--- src/rtl/secded16_encoder_pipe.sv ---
// Two-stage SEC/DED (22,16) extended-Hamming encoder with valid/ready on both sides.
// Optional error injection: define SECDED_ERR_INJ_EN to XOR a captured inj_mask into out_code.
module secded16_encoder_pipe #(
   parameter int CNT_W = 16
) (
   input  logic             clk,
   input  logic             rst,
   input  logic             in_valid,
   output logic             in_ready,
   input  logic [15:0]      in_data,
   input  logic [21:0]      inj_mask,
   output logic             out_valid,
   input  logic             out_ready,
   output logic [21:0]      out_code,
   output logic [CNT_W-1:0] word_cnt
);

   // Data bits fill non-power-of-two positions 3..21; check bit 2^j covers positions with bit j set.
   function automatic logic [21:0] encode(input logic [15:0] d);
      logic [21:0] c;
      int          k;
      logic        par;
      c = '0;
      k = 0;
      for (int p = 3; p < 22; p++) begin
         if ((p & (p - 1)) != 0) begin
            c[p] = d[k];
            k++;
         end
      end
      for (int j = 0; j < 5; j++) begin
         par = 1'b0;
         for (int p = 3; p < 22; p++) begin
            if (p[j]) par = par ^ c[p];
         end
         c[1 << j] = par;
      end
      c[0] = ^c[21:1];
      return c;
   endfunction

   logic             s1_valid_q, s1_valid_d;
   logic [15:0]      s1_data_q, s1_data_d;
   logic             out_valid_q, out_valid_d;
   logic [21:0]      out_code_q, out_code_d;
   logic [CNT_W-1:0] word_cnt_q, word_cnt_d;
   logic             s1_adv, s2_adv;
   logic [21:0]      s1_code;

`ifdef SECDED_ERR_INJ_EN
   logic [21:0]      s1_mask_q, s1_mask_d;
`else
   logic             unused_inj_mask;
   assign unused_inj_mask = ^inj_mask;
`endif

   always_comb begin
      s2_adv      = !out_valid_q || out_ready;
      s1_adv      = !s1_valid_q || s2_adv;
      s1_valid_d  = s1_adv ? in_valid : s1_valid_q;
      s1_data_d   = (s1_adv && in_valid) ? in_data : s1_data_q;
`ifdef SECDED_ERR_INJ_EN
      s1_mask_d   = (s1_adv && in_valid) ? inj_mask : s1_mask_q;
      s1_code     = encode(s1_data_q) ^ s1_mask_q;
`else
      s1_code     = encode(s1_data_q);
`endif
      out_valid_d = s2_adv ? s1_valid_q : out_valid_q;
      // Code only loads on a real word so a bubble leaves the last code visible but invalid.
      out_code_d  = (s2_adv && s1_valid_q) ? s1_code : out_code_q;
      word_cnt_d  = word_cnt_q + CNT_W'(out_valid_q && out_ready);
   end

   always_ff @(posedge clk) begin
      if (rst) begin
         s1_valid_q  <= 1'b0;
         s1_data_q   <= '0;
`ifdef SECDED_ERR_INJ_EN
         s1_mask_q   <= '0;
`endif
         out_valid_q <= 1'b0;
         out_code_q  <= '0;
         word_cnt_q  <= '0;
      end else begin
         s1_valid_q  <= s1_valid_d;
         s1_data_q   <= s1_data_d;
`ifdef SECDED_ERR_INJ_EN
         s1_mask_q   <= s1_mask_d;
`endif
         out_valid_q <= out_valid_d;
         out_code_q  <= out_code_d;
         word_cnt_q  <= word_cnt_d;
      end
   end

   assign in_ready  = s1_adv;
   assign out_valid = out_valid_q;
   assign out_code  = out_code_q;
   assign word_cnt  = word_cnt_q;

endmodule
--- config.mk ---
export PLATFORM = asap7
export DESIGN_NAME = secded16_encoder_pipe
export DESIGN_NICKNAME = d
export VERILOG_FILES = /design/src/rtl/secded16_encoder_pipe.sv
export SDC_FILE = /design/constraint.sdc
export NUM_CORES = 1
export LEC_CHECK = 0
export BUFFER_PORTS_ARGS = -buffer_cell BUFx2_ASAP7_75t_R
export CAP_MARGIN = 10
export CORE_MARGIN = 1
export CORE_UTILIZATION = 48
export CORNER = BC
export DETAILED_ROUTE_END_ITERATION = 8
export GPL_TIMING_DRIVEN = 1
export PLACE_DENSITY = 0.78
export SLEW_MARGIN = 10
export SYNTH_ARGS = -nofsm -noshare
export SYNTH_HDL_FRONTEND = slang
export SYNTH_SLANG_ARGS = --single-unit
--- constraint.sdc ---
# times in ps, capacitances in fF
create_clock -name clk -period 222 [get_ports clk]
set_clock_uncertainty 15 [all_clocks]
set_input_delay 44.4 -clock clk [delete_from_list [all_inputs] [get_ports clk]]
set_output_delay 44.4 -clock clk [all_outputs]
set_load 5 [all_outputs]
--- asap7_excerpts/config.mk ---
# From asap7/config.mk (excerpt)
# The design's config.mk overrides what is set with ?=.
export DONT_USE_CELLS          = *x1p*_ASAP7* *xp*_ASAP7*
export DONT_USE_CELLS          += SDF* ICG*
export PLACE_DENSITY ?= 0.60
export MIN_ROUTING_LAYER       ?= M2
export MIN_CLK_ROUTING_LAYER   ?= M4
export MAX_ROUTING_LAYER       ?= M7
--- asap7_excerpts/tech.lef ---
# From asap7/lef/asap7_tech_1x_201209.lef (excerpt)
LAYER M1
  TYPE ROUTING ;
  DIRECTION VERTICAL ;
  PITCH 0.036 ;
  WIDTH 0.018 ;
END M1
LAYER M2
  TYPE ROUTING ;
  DIRECTION HORIZONTAL ;
  WIDTH 0.018 ;
  PITCH 0.045 0.036 ;
END M2
LAYER M3
  TYPE ROUTING ;
  DIRECTION VERTICAL ;
  PITCH 0.036 ;
  WIDTH 0.018 ;
END M3
LAYER M4
  TYPE ROUTING ;
  DIRECTION HORIZONTAL ;
  PITCH 0.048 ;
  WIDTH 0.024 ;
END M4
LAYER M5
  TYPE ROUTING ;
  DIRECTION VERTICAL ;
  PITCH 0.048 ;
  WIDTH 0.024 ;
END M5
LAYER M6
  TYPE ROUTING ;
  DIRECTION HORIZONTAL ;
  PITCH 0.064 ;
  WIDTH 0.032 ;
END M6
LAYER M7
  TYPE ROUTING ;
  DIRECTION VERTICAL ;
  PITCH 0.064 ;
  WIDTH 0.032 ;
  TYPE ROUTING ;
  DIRECTION VERTICAL ;
END M7
# From asap7/lef/asap7sc7p5t_28_R_1x_220121a.lef (excerpt)
SITE asap7sc7p5t
  CLASS CORE ;
  SIZE 0.054 BY 0.270 ;
END asap7sc7p5t
--- asap7_excerpts/setRC.tcl ---
# From asap7/setRC.tcl (excerpt)
# kohm/um and fF/um, for estimates until the routed wires are extracted.
set_layer_rc -layer M2 -resistance 4.62311E-02 -capacitance 1.84542E-01
set_layer_rc -layer M3 -resistance 3.63251E-02 -capacitance 1.53955E-01
set_layer_rc -layer M4 -resistance 2.03083E-02 -capacitance 1.89434E-01
set_layer_rc -layer M5 -resistance 1.93005E-02 -capacitance 1.71593E-01
set_layer_rc -layer M6 -resistance 1.18619E-02 -capacitance 1.76146E-01
set_layer_rc -layer M7 -resistance 1.25311E-02 -capacitance 1.47030E-01
set_wire_rc -signal -resistance 3.23151E-02 -capacitance 1.73323E-01
set_wire_rc -clock -resistance 5.13971E-02 -capacitance 1.44549E-01
--- asap7_excerpts/cells.lib ---
/* Parts of the Liberty data used for synthesis and timing (excerpt, values as in the source).
   Cells: for some kinds of gate, the type with the most total area after synthesis of the first
   run. It also covers part of the worst setup path after layout of the first run. Some of that
   path's arcs have their delay table, with only the index points near the path's slews and loads.
   All files have the units and conditions of the first. Everything else is left out. */
/* asap7/lib/NLDM/asap7sc7p5t_INVBUF_RVT_FF_nldm_220122.lib.gz */
library (asap7sc7p5t_INVBUF_RVT_FF_nldm_211120) {
  delay_model : table_lookup;
  capacitive_load_unit (1,ff);
  leakage_power_unit : "1pW";
  time_unit : "1ps";
  voltage_unit : "1V";
  nom_temperature : 0;
  nom_voltage : 0.77;
  operating_conditions (PVT_0P77V_0C) {
    process : 1;
    temperature : 0;
    voltage : 0.77;
  }
  cell (INVx1_ASAP7_75t_R) {
    area : 0.04374;
    leakage_power () {
      value : 32.6162;
    }
    pin (Y) {
      direction : output;
      function : "!A";
    }
    pin (A) {
      direction : input;
      capacitance : 0.683716;
    }
  }
}
/* asap7/lib/NLDM/asap7sc7p5t_OA_RVT_FF_nldm_211120.lib.gz */
library (asap7sc7p5t_OA_RVT_FF_nldm_211120) {
  cell (OA211x2_ASAP7_75t_R) {
    area : 0.11664;
    leakage_power () {
      value : 109.87;
    }
    pin (Y) {
      direction : output;
      function : "(A1 * B * C) + (A2 * B * C)";
    }
    pin (A1) {
      direction : input;
      capacitance : 0.541166;
    }
    pin (A2) {
      direction : input;
      capacitance : 0.570419;
    }
    pin (B) {
      direction : input;
      capacitance : 0.437017;
    }
    pin (C) {
      direction : input;
      capacitance : 0.447261;
    }
  }
}
/* asap7/lib/NLDM/asap7sc7p5t_SIMPLE_RVT_FF_nldm_211120.lib.gz */
library (asap7sc7p5t_SIMPLE_RVT_FF_nldm_250407) {
  lu_table_template (delay_template_7x7) {
    variable_1 : input_net_transition;
    variable_2 : total_output_net_capacitance;
  }
  cell (NAND2x1_ASAP7_75t_R) {
    area : 0.08748;
    cell_leakage_power : 73.0228;
    leakage_power () {
      value : 73.0228;
    }
    pin (Y) {
      direction : output;
      function : "(!A) + (!B)";
      timing () {
        related_pin : "B";
        timing_sense : negative_unate;
        timing_type : combinational;
        cell_rise (delay_template_7x7) {
          index_1 ("5, 10, 20");
          index_2 ("0.72, 1.44, 2.88");
          values ( \
            "6.22961, 8.31209, 12.2772", \
            "7.80387, 9.91639, 13.8902", \
            "10.0462, 12.84, 17.2648" \
          );
        }
      }
    }
    pin (A) {
      direction : input;
      capacitance : 1.07898;
    }
    pin (B) {
      direction : input;
      capacitance : 1.08055;
    }
  }
  cell (OR4x1_ASAP7_75t_R) {
    area : 0.10206;
    pin (Y) {
      direction : output;
      function : "(A) + (B) + (C) + (D)";
      timing () {
        related_pin : "A";
        timing_sense : positive_unate;
        timing_type : combinational;
        cell_fall (delay_template_7x7) {
          index_1 ("10, 20, 40");
          index_2 ("2.88, 5.76");
          values ( \
            "30.3266, 38.2458", \
            "33.0125, 40.9382", \
            "38.0753, 46.0905" \
          );
        }
      }
      timing () {
        related_pin : "D";
        timing_sense : positive_unate;
        timing_type : combinational;
        cell_fall (delay_template_7x7) {
          index_1 ("20, 40");
          index_2 ("0.72, 1.44");
          values ( \
            "27.7786, 30.6621", \
            "30.1552, 33.0999" \
          );
        }
      }
    }
    pin (A) {
      direction : input;
      capacitance : 0.65693;
    }
    pin (B) {
      direction : input;
      capacitance : 0.613645;
    }
    pin (C) {
      direction : input;
      capacitance : 0.612334;
    }
    pin (D) {
      direction : input;
      capacitance : 0.630443;
    }
  }
  cell (OR5x2_ASAP7_75t_R) {
    area : 0.13122;
    pin (Y) {
      direction : output;
      function : "(A) + (B) + (C) + (D) + (E)";
      timing () {
        related_pin : "C";
        timing_sense : positive_unate;
        timing_type : combinational;
        cell_fall (delay_template_7x7) {
          index_1 ("5, 10");
          index_2 ("1.44, 2.88, 5.76");
          values ( \
            "36.9672, 40.5522, 46.278", \
            "37.9383, 41.5247, 47.2484" \
          );
        }
      }
    }
    pin (A) {
      direction : input;
      capacitance : 0.567263;
    }
    pin (B) {
      direction : input;
      capacitance : 0.522543;
    }
    pin (C) {
      direction : input;
      capacitance : 0.520554;
    }
    pin (D) {
      direction : input;
      capacitance : 0.52043;
    }
    pin (E) {
      direction : input;
      capacitance : 0.562403;
    }
  }
  cell (XNOR2x2_ASAP7_75t_R) {
    area : 0.16038;
    cell_leakage_power : 154.365;
    leakage_power () {
      value : 154.365;
    }
    pin (Y) {
      direction : output;
      function : "(A * B) + (!A * !B)";
    }
    pin (A) {
      direction : input;
      capacitance : 1.08224;
    }
    pin (B) {
      direction : input;
      capacitance : 1.01434;
    }
  }
}
/* asap7/lib/NLDM/asap7sc7p5t_SEQ_RVT_FF_nldm_220123.lib */
library (asap7sc7p5t_SEQ_RVT_FF_nldm_220123) {
  lu_table_template (delay_template_7x7) {
    variable_1 : input_net_transition;
    variable_2 : total_output_net_capacitance;
  }
  cell (DFFHQNx1_ASAP7_75t_R) {
    area : 0.2916;
    leakage_power () {
      value : 150.698;
    }
    pin (QN) {
      direction : output;
      function : "IQN";
      timing () {
        related_pin : "CLK";
        timing_sense : non_unate;
        timing_type : rising_edge;
        cell_fall (delay_template_7x7) {
          index_1 ("20, 40");
          index_2 ("1.44, 2.88");
          values ( \
            "40.0331, 45.8049", \
            "43.9543, 49.7248" \
          );
        }
      }
    }
    pin (CLK) {
      direction : input;
      capacitance : 0.52201;
    }
    pin (D) {
      direction : input;
      capacitance : 0.62135;
    }
    ff (IQN,IQNN) {
      clocked_on : "CLK";
      next_state : "!D";
    }
  }
}
# Cells and area after synthesis of the first run, for the excerpt's cell types
# synth_cells_by_type
cell,count,area_um2
DFFHQNx1,56,16.330
XNOR2x2,28,4.491
OA211x2,37,4.316
NAND2x1,45,3.937
INVx1,43,1.881
OR4x1,3,0.306
OR5x2,1,0.131
other types (14),61,6.051
all cells,274,37.441

# Worst setup path after layout of the first run, arc by arc
# Loads are pin plus wire capacitance. Wire resistance can move a delay away from a plain table lookup.
# layout_path_start
path_kind,reg2reg
launch_clock_arrival_ps,42.8
# layout_arcs
cell,arc,edge_in_out,wire_delay_in_ps,input_transition_ps,fanout,load_fF,cell_delay_ps
DFFHQNx1,CLK to QN,rise to fall,0.0,34.8,2,1.53,43.3
OR2x2,A to Y,fall to fall,0.1,17.9,3,1.99,20.5
OR5x2,C to Y,fall to fall,0.1,9.6,2,1.72,38.5
OR3x2,C to Y,fall to fall,0.2,14.5,5,3.63,30.1
OR4x1,A to Y,fall to fall,0.4,16.4,4,3.32,33.1
OR4x1,D to Y,fall to fall,0.3,23.8,1,1.18,30.0
NAND2x1,B to Y,fall to rise,0.1,12.5,1,0.77,8.5
# layout_path_end
arrival_ps,248.0
required_time_ps,240.9
slack_ps,-7.1

==> results of run 1 <==
## power by group through the flow
| stage | clock, mW | sequential [mW] | combinational (mW) |
|---|---|---|---|
| global route | 0.233 | 0.422 | 0.263 |
| CTS | 0.223 | 0.421 | 0.254 |
| finish | 0.222 | 0.421 | 0.253 |
| global placement | 0 | 0.435 | 0.250 |
| floorplan | 0 | 0.437 | 0.207 |
| detailed placement | 0 | 0.435 | 0.252 |
## final cells by class
cell class,instances,area [um2]
Clock buffer,8,0.948
Inverter,43,1.88
Sequential cell,56,16.3
Fill cell,404,29.1
Timing Repair Buffer,95,7.61
Multi-Input combinational cell,162,18.3
Tap cell,64,1.87
## kinds of logic (layout without fill, tap and decap cells)
family          Yosys count  count (layout)  share of synthesized area
compound gates           46              46                      0.141
xor+xnor                 35              35                      0.150
buf+inv                  56             146                     0.0755
flops                    56              56                      0.436
simple gates             81              81                      0.197
## metal layers
metal	global-route usage	wire length, um	part of all wire	up-vias
M7	0	0	0	-
M6	0	0	0	0
M5	0.0205	21	0.034	0
M4	0.0231	39	0.064	33
M3	0.130	293	0.48	109
M2	0.148	258	0.42	1258
M1	-	-	-	1051
## timing repair
action | 4_1_cts | 5_1_grt
endpoints found under the hold margin | 1 | 0
hold buffers | 2 | 0
setup endpoints to repair | 4 | 6
setup buffers | 4 | 4
gates resized for setup | 1 | 3
pin swaps | 8 | 6
## registers in the layout, indices dropped and copies added, names as in the netlist
signal / cells
out_valid: 1
s1_data_q: 16
s1_valid_q: 1
word_cnt: 16
out_code: 22
## critical path, stage by stage (launching register included)
cell and delay [ps]:
DFFHQNx1 43, OR2x2 20, OR5x2 39, OR3x2 30
OR4x1 33, OR4x1 30, NAND2x1 9
## cells in the mapped netlist (3+ instances only)
master and number:
AND2x2 5, AND3x1 10, BUFx2 13, DFFHQNx1 56, INVx1 43, NAND2x1 45
NOR2x1 3, OA211x2 37, OA21x2 3, OAI21x1 4, OR2x2 6, OR3x4 3
OR4x1 3, XNOR2x2 28, XOR2x2 7
## worst max path at each step
stage / start / endpoint / slack, ps
after floorplan: out_valid$_SDFFE_PP0P_ / word_cnt[15]$_SDFF_PP0_ / -16
after global placement: word_cnt[2]$_SDFF_PP0_ / word_cnt[15]$_SDFF_PP0_ / -14
after detailed placement: word_cnt[2]$_SDFF_PP0_ / word_cnt[15]$_SDFF_PP0_ / -16
after CTS: word_cnt[4]$_SDFF_PP0_ / word_cnt[15]$_SDFF_PP0_ / -7
after global routing: out_valid$_SDFFE_PP0P_ / word_cnt[15]$_SDFF_PP0_ / -12
final: out_valid$_SDFFE_PP0P_ / word_cnt[15]$_SDFF_PP0_ / -7
==> reports/metrics.yaml, run 1 <==
synth.distinct_cells: 21
wl_per_cell_um: 1.43
hold_end: "s1_data_q[13]$_SDFFE_PP0P_"
hold_viol: 0
nNetsFinal: 405
route.detailed.drc: 0
p_leak_nw: 33.4
end_kind: "flip-flop"
synth.avg_cell_area_um2: 0.137
dieArea_um2: 117
rr_worst_depth: 6
syn-num-nets: 316
synth_flop_cell: "DFFHQNx1"
rrSetupSlack_ps: -7
slew_headroom: 0.816
hold_class: "in2reg"
grt_max_degree: 36
place_ws_ps: -16.0
place_hpwl_um: 473
swShare: 0.262
seq_power_share: 0.470
hold_depth: 2
gp_congestion: 0.508
required_ps: 241
grt_first_pass_wirelength_mm: 1.04
synthCells: 274
irDropWorstVdd_uv: 4870
final_cell_mix: "65 x BUFx2, 56 x DFFHQNx1, 45 x NAND2x1"
max-cap-violations: 0
drt_iter0_drc: 48
slew_viol_final: 0
holdWs_ps: 3.49
min_period_over_period: 1.03
setup_violations: 3
crit_type: "reg2reg"
final_common_cell: "BUFx2"
die_w_um: 10.8
status: "complete, but fails checks"
io_pins: 82
synth.area.top_cells: "DFFHQNx1 44%, XNOR2x2 12%, OA211x2 12%"
clk_pin_slew_ps: 36
drive_gt1_frac: 0.541
place_area_um2: 45.1
max_freq_mhz: 4360
num_vias: 2451
rows: 32
placed_cells: 411
p_switching_mw: 0.234
antenna_cells: 0
coreArea_um2: 76.0
overflow: 0
cts.sinks: 56
fin_cells: 428
cts_tree: "built"
netlist_area_um2: 37.4
drtAntennaViolNets: 0
arrival_ps: 248
finalCriticalPeriod_ps: 229
synth-async-reset-ratio: 0
die_height_um: 10.8
worstReg2RegEnd: "word_cnt[15]$_SDFF_PP0_"
combPwrFrac: 0.283
htree_num_levels: 2
power_density_nw_per_um2: 19100
yosysTopAreaCell: "DFFHQNx1"
viasPerCell: 5.73
rsz0062_at_grt: "yes"
drt-pass1-iter-count: 2
crit_fanout: 5
worst_slack_ps: -7.11
tightest_slew_ps: 59.0
finalPower_mw: 0.895
violations: "setup timing"
r2r_start: "out_valid$_SDFFE_PP0P_"
worstHoldStart: "in_data[13]"
cts_root_buf: "BUFx2"
cts_inserted_buffers: 5
fin_tns_setup_ps: -13.4
critPathLaunchType: "flip-flop"
fin_area_um2: 46.9
pwr-share-clk: 0.248
io_buffers: 59
internal-power_mw: 0.661
initial_core_util: 0.492
max-clock-path-buffers: 2
grt_pass1_vias: 2379
post-route-util: 0.617
synth_seq_cells: 56
syn2layout_area_growth_pct: 25.4
grt_use_total: 0.0659
seq_area_frac_synth: 0.436
wl_um: 612
synth_top_area_share: 0.436
yosysWarnings: 1
insertion_delay_ps: 43
Power figures use the tool's default switching activity.
==> inputs of run 2 (changes only) <==
Settings changed: BUFFER_PORTS_ARGS -buffer_cell BUFx2_ASAP7_75t_R to not set, CORE_UTILIZATION 48 to 55, CTS_BUF_LIST set to BUFx4_ASAP7_75t_R BUFx8_ASAP7_75t_R, DONT_BUFFER_PORTS set to 1, PLACE_DENSITY 0.78 to 0.73.
Clock period 222 ps to 220 ps, I/O delays scaled along.
==> reports/metrics.yaml, run 2 (synthesis gave the netlist of run 1 again) <==
required_ps: 242
insertion_delay_ps: 45
irDropWorstVdd_uv: 5730
slew_headroom: 0.822
num_vias: 2342
max-cap-violations: 0
drt_iter0_drc: 30
worst_slack_ps: -4.60
worstReg2RegEnd: "word_cnt[15]$_SDFF_PP0_"
tightest_slew_ps: 56.8
final_common_cell: "DFFHQNx1"
hold_viol: 0
cts_tree: "built"
r2r_start: "word_cnt[3]$_SDFF_PP0_"
power_density_nw_per_um2: 19700
hold_depth: 2
grt_util_m4: 0.0299
status: "complete, but fails checks"
syn2layout_area_growth_pct: 16.6
fin_area_um2: 43.7
gr-usage-m3: 0.134
worstHoldStart: "in_data[7]"
coreArea_um2: 66.5
rrSetupSlack_ps: -5
drtAntennaViolNets: 0
setup_violations: 3
grt_use_total: 0.0734
rows: 30
max-clock-path-buffers: 2
hold_class: "in2reg"
rsz0062_at_grt: "yes"
overflow: 0
combPwrFrac: 0.291
rr_worst_depth: 6
drive_gt1_frac: 0.481
nNetsFinal: 365
slowest_delay_ps: 41
finalCriticalPeriod_ps: 225
critPathLaunchType: "flip-flop"
place_hpwl_um: 444
cp_common_cell: "OR4x1"
die_w_um: 10.3
cts_inserted_buffers: 5
io_buffers: 0
arrival_ps: 246
clk_pin_slew_ps: 24
route.detailed.drc: 0
cts_root_buf: "BUFx4"
dieArea_um2: 105
initial_core_util: 0.563
cts.sinks: 56
p_leak_nw: 30.6
hold_end: "s1_data_q[7]$_SDFFE_PP0P_"
gp_congestion: 0.530
max_freq_mhz: 4450
place_area_um2: 40.5
p_switching_mw: 0.241
wl_per_cell_um: 1.61
grt_first_pass_wirelength_um: 960
placed_cells: 346
crit_fanout: 4
fin_cells: 384
viasPerCell: 6.10
seq_power_share: 0.491
die_height_um: 10.3
grt.busiest_layer: "M2"
internal-power_mw: 0.620
final_cell_mix: "56 x DFFHQNx1, 45 x NAND2x1, 43 x INVx1"
path_cells: "OR2x2 > OR5x2 > OR3x2 > OR4x1 > OR4x1 > NAND2x1"
antenna_cells: 0
largest_register_ffs: 22
grt_max_degree: 36
use_m2: 0.168
io_pins: 82
cpMaxStageDelayCell: "DFFHQNx1"
end_kind: "flip-flop"
slew_viol_final: 0
grt_pass1_vias: 2172
swShare: 0.280
pwr-share-clk: 0.218
finalPower_mw: 0.861
htree_num_levels: 2
crit_type: "reg2reg"
violations: "setup timing"
drt-pass1-iter-count: 2
min_period_over_period: 1.02
wl_um: 618
[run 2: cell types whose count changed in the layout (fill, tap and decap cells not counted)]
cell    previous run  this run
OR3x2              2         1
BUFx2             65        20
INVx2              0         2
BUFx4f             1         0
BUFx12             2         0
OR3x1              1         2
BUFx4              0         5
INVx5              0         1
[run 2: area by class of cell]
class | instances | area [um2]
clock buffer | 5 | 0.510
multi-input combinational | 162 | 18.3
fill | 357 | 22.8
sequential | 56 | 16.3
inverter | 43 | 1.88
clock inverter | 3 | 0.219
timing repair buffer | 55 | 4.69
tap | 60 | 1.75
[run 2: what timing repair did]
action | 4_1_cts | 5_1_grt
cloned | 0 | 0
endpoints found under the hold margin | 20 | 0
setup buffers | 5 | 5
hold buffers | 20 | 0
pin swaps | 8 | 8
resized for setup | 1 | 0
setup endpoints to repair | 4 | 5
[run 2: critical path: cells and delay by family, from the launching register on]
kind,cells,cell delay [ps]
simple gates,6,160
flops,1,41
[run 2: worst max path at each step]
stage / startpoint / endpoint / slack, ps / depth (start not counted)
6_report: word_cnt[3]$_SDFF_PP0_ / word_cnt[15]$_SDFF_PP0_ / -5 / 6
2_1_floorplan: out_valid$_SDFFE_PP0P_ / word_cnt[15]$_SDFF_PP0_ / -18 / 6
3_3_place_gp: word_cnt[2]$_SDFF_PP0_ / word_cnt[9]$_SDFF_PP0_ / -15 / 7
3_5_place_dp: word_cnt[2]$_SDFF_PP0_ / word_cnt[15]$_SDFF_PP0_ / -17 / 6
5_1_grt: word_cnt[3]$_SDFF_PP0_ / word_cnt[15]$_SDFF_PP0_ / -8 / 6
4_1_cts: word_cnt[3]$_SDFF_PP0_ / word_cnt[15]$_SDFF_PP0_ / -5 / 6
[run 2: power by group through the flow]
stage | logic (mW) | registers, mW | clock network, mW
2_1_floorplan | 0.208 | 0.441 | 0
3_3_place_gp | 0.230 | 0.438 | 0
3_5_place_dp | 0.232 | 0.438 | 0
4_1_cts | 0.241 | 0.423 | 0.191
5_1_grt | 0.259 | 0.424 | 0.199
6_report | 0.250 | 0.423 | 0.188
[run 2: layer usage]
metal,routed length [um],vias up
M3,272,110
M1,-,971
M6,0,0
M2,255,1223
M5,33,0
M7,0,-
M4,57,38
[run 2: through the flow]
| step | setup WS, ps | TNS [ps] | hold WS, ps | utilization |
|---|---|---|---|---|
| after floorplan | -18.3 | -51.1 | 23.7 | - |
| after global placement | -14.8 | -50.5 | 24.1 | 0.610 |
| after detailed placement | -17.2 | -59.8 | 24.2 | 0.610 |
| after CTS | -5.32 | -11.7 | 1.37 | 0.650 |
| after global routing | -7.59 | -20.8 | 0.193 | 0.657 |
| final | -4.60 | -10.4 | 1.39 | 0.657 |
==> inputs of run 3 (changes only) <==
==> constraint.sdc (replaced) <==
# times in ps, capacitances in fF
create_clock -name clk -period 220 [get_ports clk]
set_clock_uncertainty 15 [all_clocks]
set_input_delay 11 -clock clk [delete_from_list [all_inputs] [get_ports clk]]
set_output_delay 11 -clock clk [all_outputs]
set_load 5 [all_outputs]
==> reports/metrics.yaml, run 3 (synthesis gave the netlist of run 1 again) <==
status: "complete, but fails checks"
violations: "setup timing"
min_period_over_period: 1.01
slowest_delay_ps: 40
max-clock-path-buffers: 2
path_cells: "OR2x2 > OR5x2 > OR3x2 > OR4x1 > OR4x1 > NAND2x1"
dieArea_um2: 105
rrSetupSlack_ps: -1
io_buffers: 0
initial_core_util: 0.563
drive_gt1_frac: 0.563
coreArea_um2: 66.5
r2r_start: "word_cnt[5]$_SDFF_PP0_"
multi_input_area_um2: 18.3
antenna_cells: 0
drt_iter0_drc: 66
finalCriticalPeriod_ps: 221
cts_root_buf: "BUFx4"
cpMaxStageDelayCell: "DFFHQNx1"
grt_pass1_vias: 2444
cts_tree: "built"
irDropWorstVdd_uv: 5280
rr_worst_depth: 6
grt_first_pass_wirelength_mm: 1.11
grt_max_degree: 36
drt-pass1-iter-count: 6
crit_type: "reg2reg"
arrival_ps: 243
max_freq_mhz: 4520
die_w_um: 10.3
fin_area_um2: 48.2
worstReg2RegEnd: "word_cnt[15]$_SDFF_PP0_"
insertion_delay_ps: 46
rsz0062_at_grt: "yes"
cp.buffers_inverters: 0
drtAntennaViolNets: 0
largest_register_ffs: 22
place_hpwl_um: 442
place_area_um2: 40.9
slew_headroom: 0.852
hold_class: "in2reg"
overflow: 0
gp_congestion: 0.538
route.detailed.drc: 0
htree_num_levels: 2
num_vias: 2685
critPathTopFamily: "simple AND/OR/NAND/NOR gates"
worst_slack_ps: -1.45
crit_cells: 6
die_height_um: 10.3
clk_pin_slew_ps: 23
final_common_cell: "BUFx2"
seqCellArea_um2: 16.3
cts.sinks: 56
hold_viol: 0
wl_per_cell_um: 1.65
power_density_nw_per_um2: 19200
grt_use_total: 0.0858
syn2layout_area_growth_pct: 28.8
p_leak_nw: 33.5
nNetsFinal: 425
slew_viol_final: 0
max-cap-violations: 0
ctsResizeCount: 0
critPathLaunchType: "flip-flop"
endpoint: "word_cnt[15]$_SDFF_PP0_"
io_pins: 82
end_kind: "flip-flop"
tightest_slew_ps: 47.2
rows: 30
filler_cell_count: 299
cts_inserted_buffers: 5
place_ws_ps: -6.44
wl_um: 733
viasPerCell: 6.05
cp_common_cell: "OR4x1"
crit_fanout: 4
required_ps: 241
final_cell_mix: "78 x BUFx2, 56 x DFFHQNx1, 45 x NAND2x1"
critPathLaunch: "word_cnt[5]$_SDFF_PP0_"
setup_violations: 1
## run 3: changes by cell type in the layout (fill, tap and decap cells not counted)
| cell | delta |
|---|---|
| BUFx6f | -1 |
| INVx2 | -2 |
| BUFx2 | +58 |
| INVx5 | -1 |
| BUFx8 | +2 |
| BUFx3 | +3 |
| INVx3 | +1 |
## run 3: repair_timing
action / in CTS / in global routing
endpoints found under the setup margin: 3 / 4
hold buffers: 78 / 0
pin swaps: 8 / 6
setup buffers: 2 / 6
hold endpoints to repair: 43 / 0
## run 3: layer usage
layer | GRT usage | routed length [um] | up-vias
M7 | 0 | 0 | -
M5 | 0.0224 | 29 | 0
M4 | 0.0314 | 73 | 37
M1 | - | - | 1091
M3 | 0.179 | 367 | 164
M6 | 0 | 0 | 0
M2 | 0.184 | 263 | 1393
## run 3: worst reg2reg max path, stage delays in order, from the launching register on
cell      delay (ps)
DFFHQNx1          40
OR2x2             19
OR5x2             40
OR3x2             29
OR4x1             32
OR4x1             30
NAND2x1            9
## run 3: stage by stage
stage	total power, mW	util	hold slack (ps)	cells	setup TNS [ps]
3_5_place_dp	0.670	0.615	-8.63	350	-17.7
5_1_grt	0.948	0.725	2.39	444	-10.8
4_1_cts	0.910	0.717	0.460	438	-5.64
2_1_floorplan	0.649	-	-9.27	274	-51.1
3_3_place_gp	0.669	0.615	-8.86	350	-11.8
6_report	0.925	0.725	0.461	444	-1.45
## run 3: worst min-delay path by stage
stage / start / to / slack [ps] / cells after the start
final: out_ready / word_cnt[0]$_SDFF_PP0_ / 0.5 / 5
after global routing: out_ready / word_cnt[0]$_SDFF_PP0_ / 2 / 5
after CTS: out_ready / word_cnt[0]$_SDFF_PP0_ / 0.5 / 5
after detailed placement: rst / s1_valid_q$_SDFFE_PP0P_ / -9 / 1
after global placement: rst / s1_valid_q$_SDFFE_PP0P_ / -9 / 1
after floorplan: rst / s1_valid_q$_SDFFE_PP0P_ / -9 / 1
## run 3: cell type report
class | instances | area share
inverters | 43 | 0.0390
clock buffers | 7 | 0.0178
multi-input cells | 162 | 0.379
well taps | 60 | 0.0363
flip-flops and latches | 56 | 0.339
clock inverters | 1 | 0.00151
repair buffers | 115 | 0.187
## run 3: where the power goes
group | switching (mW) | total [mW] | internal, mW
registers | 0.0145 | 0.423 | 0.408
clock network | 0.122 | 0.220 | 0.0984
logic | 0.114 | 0.282 | 0.168
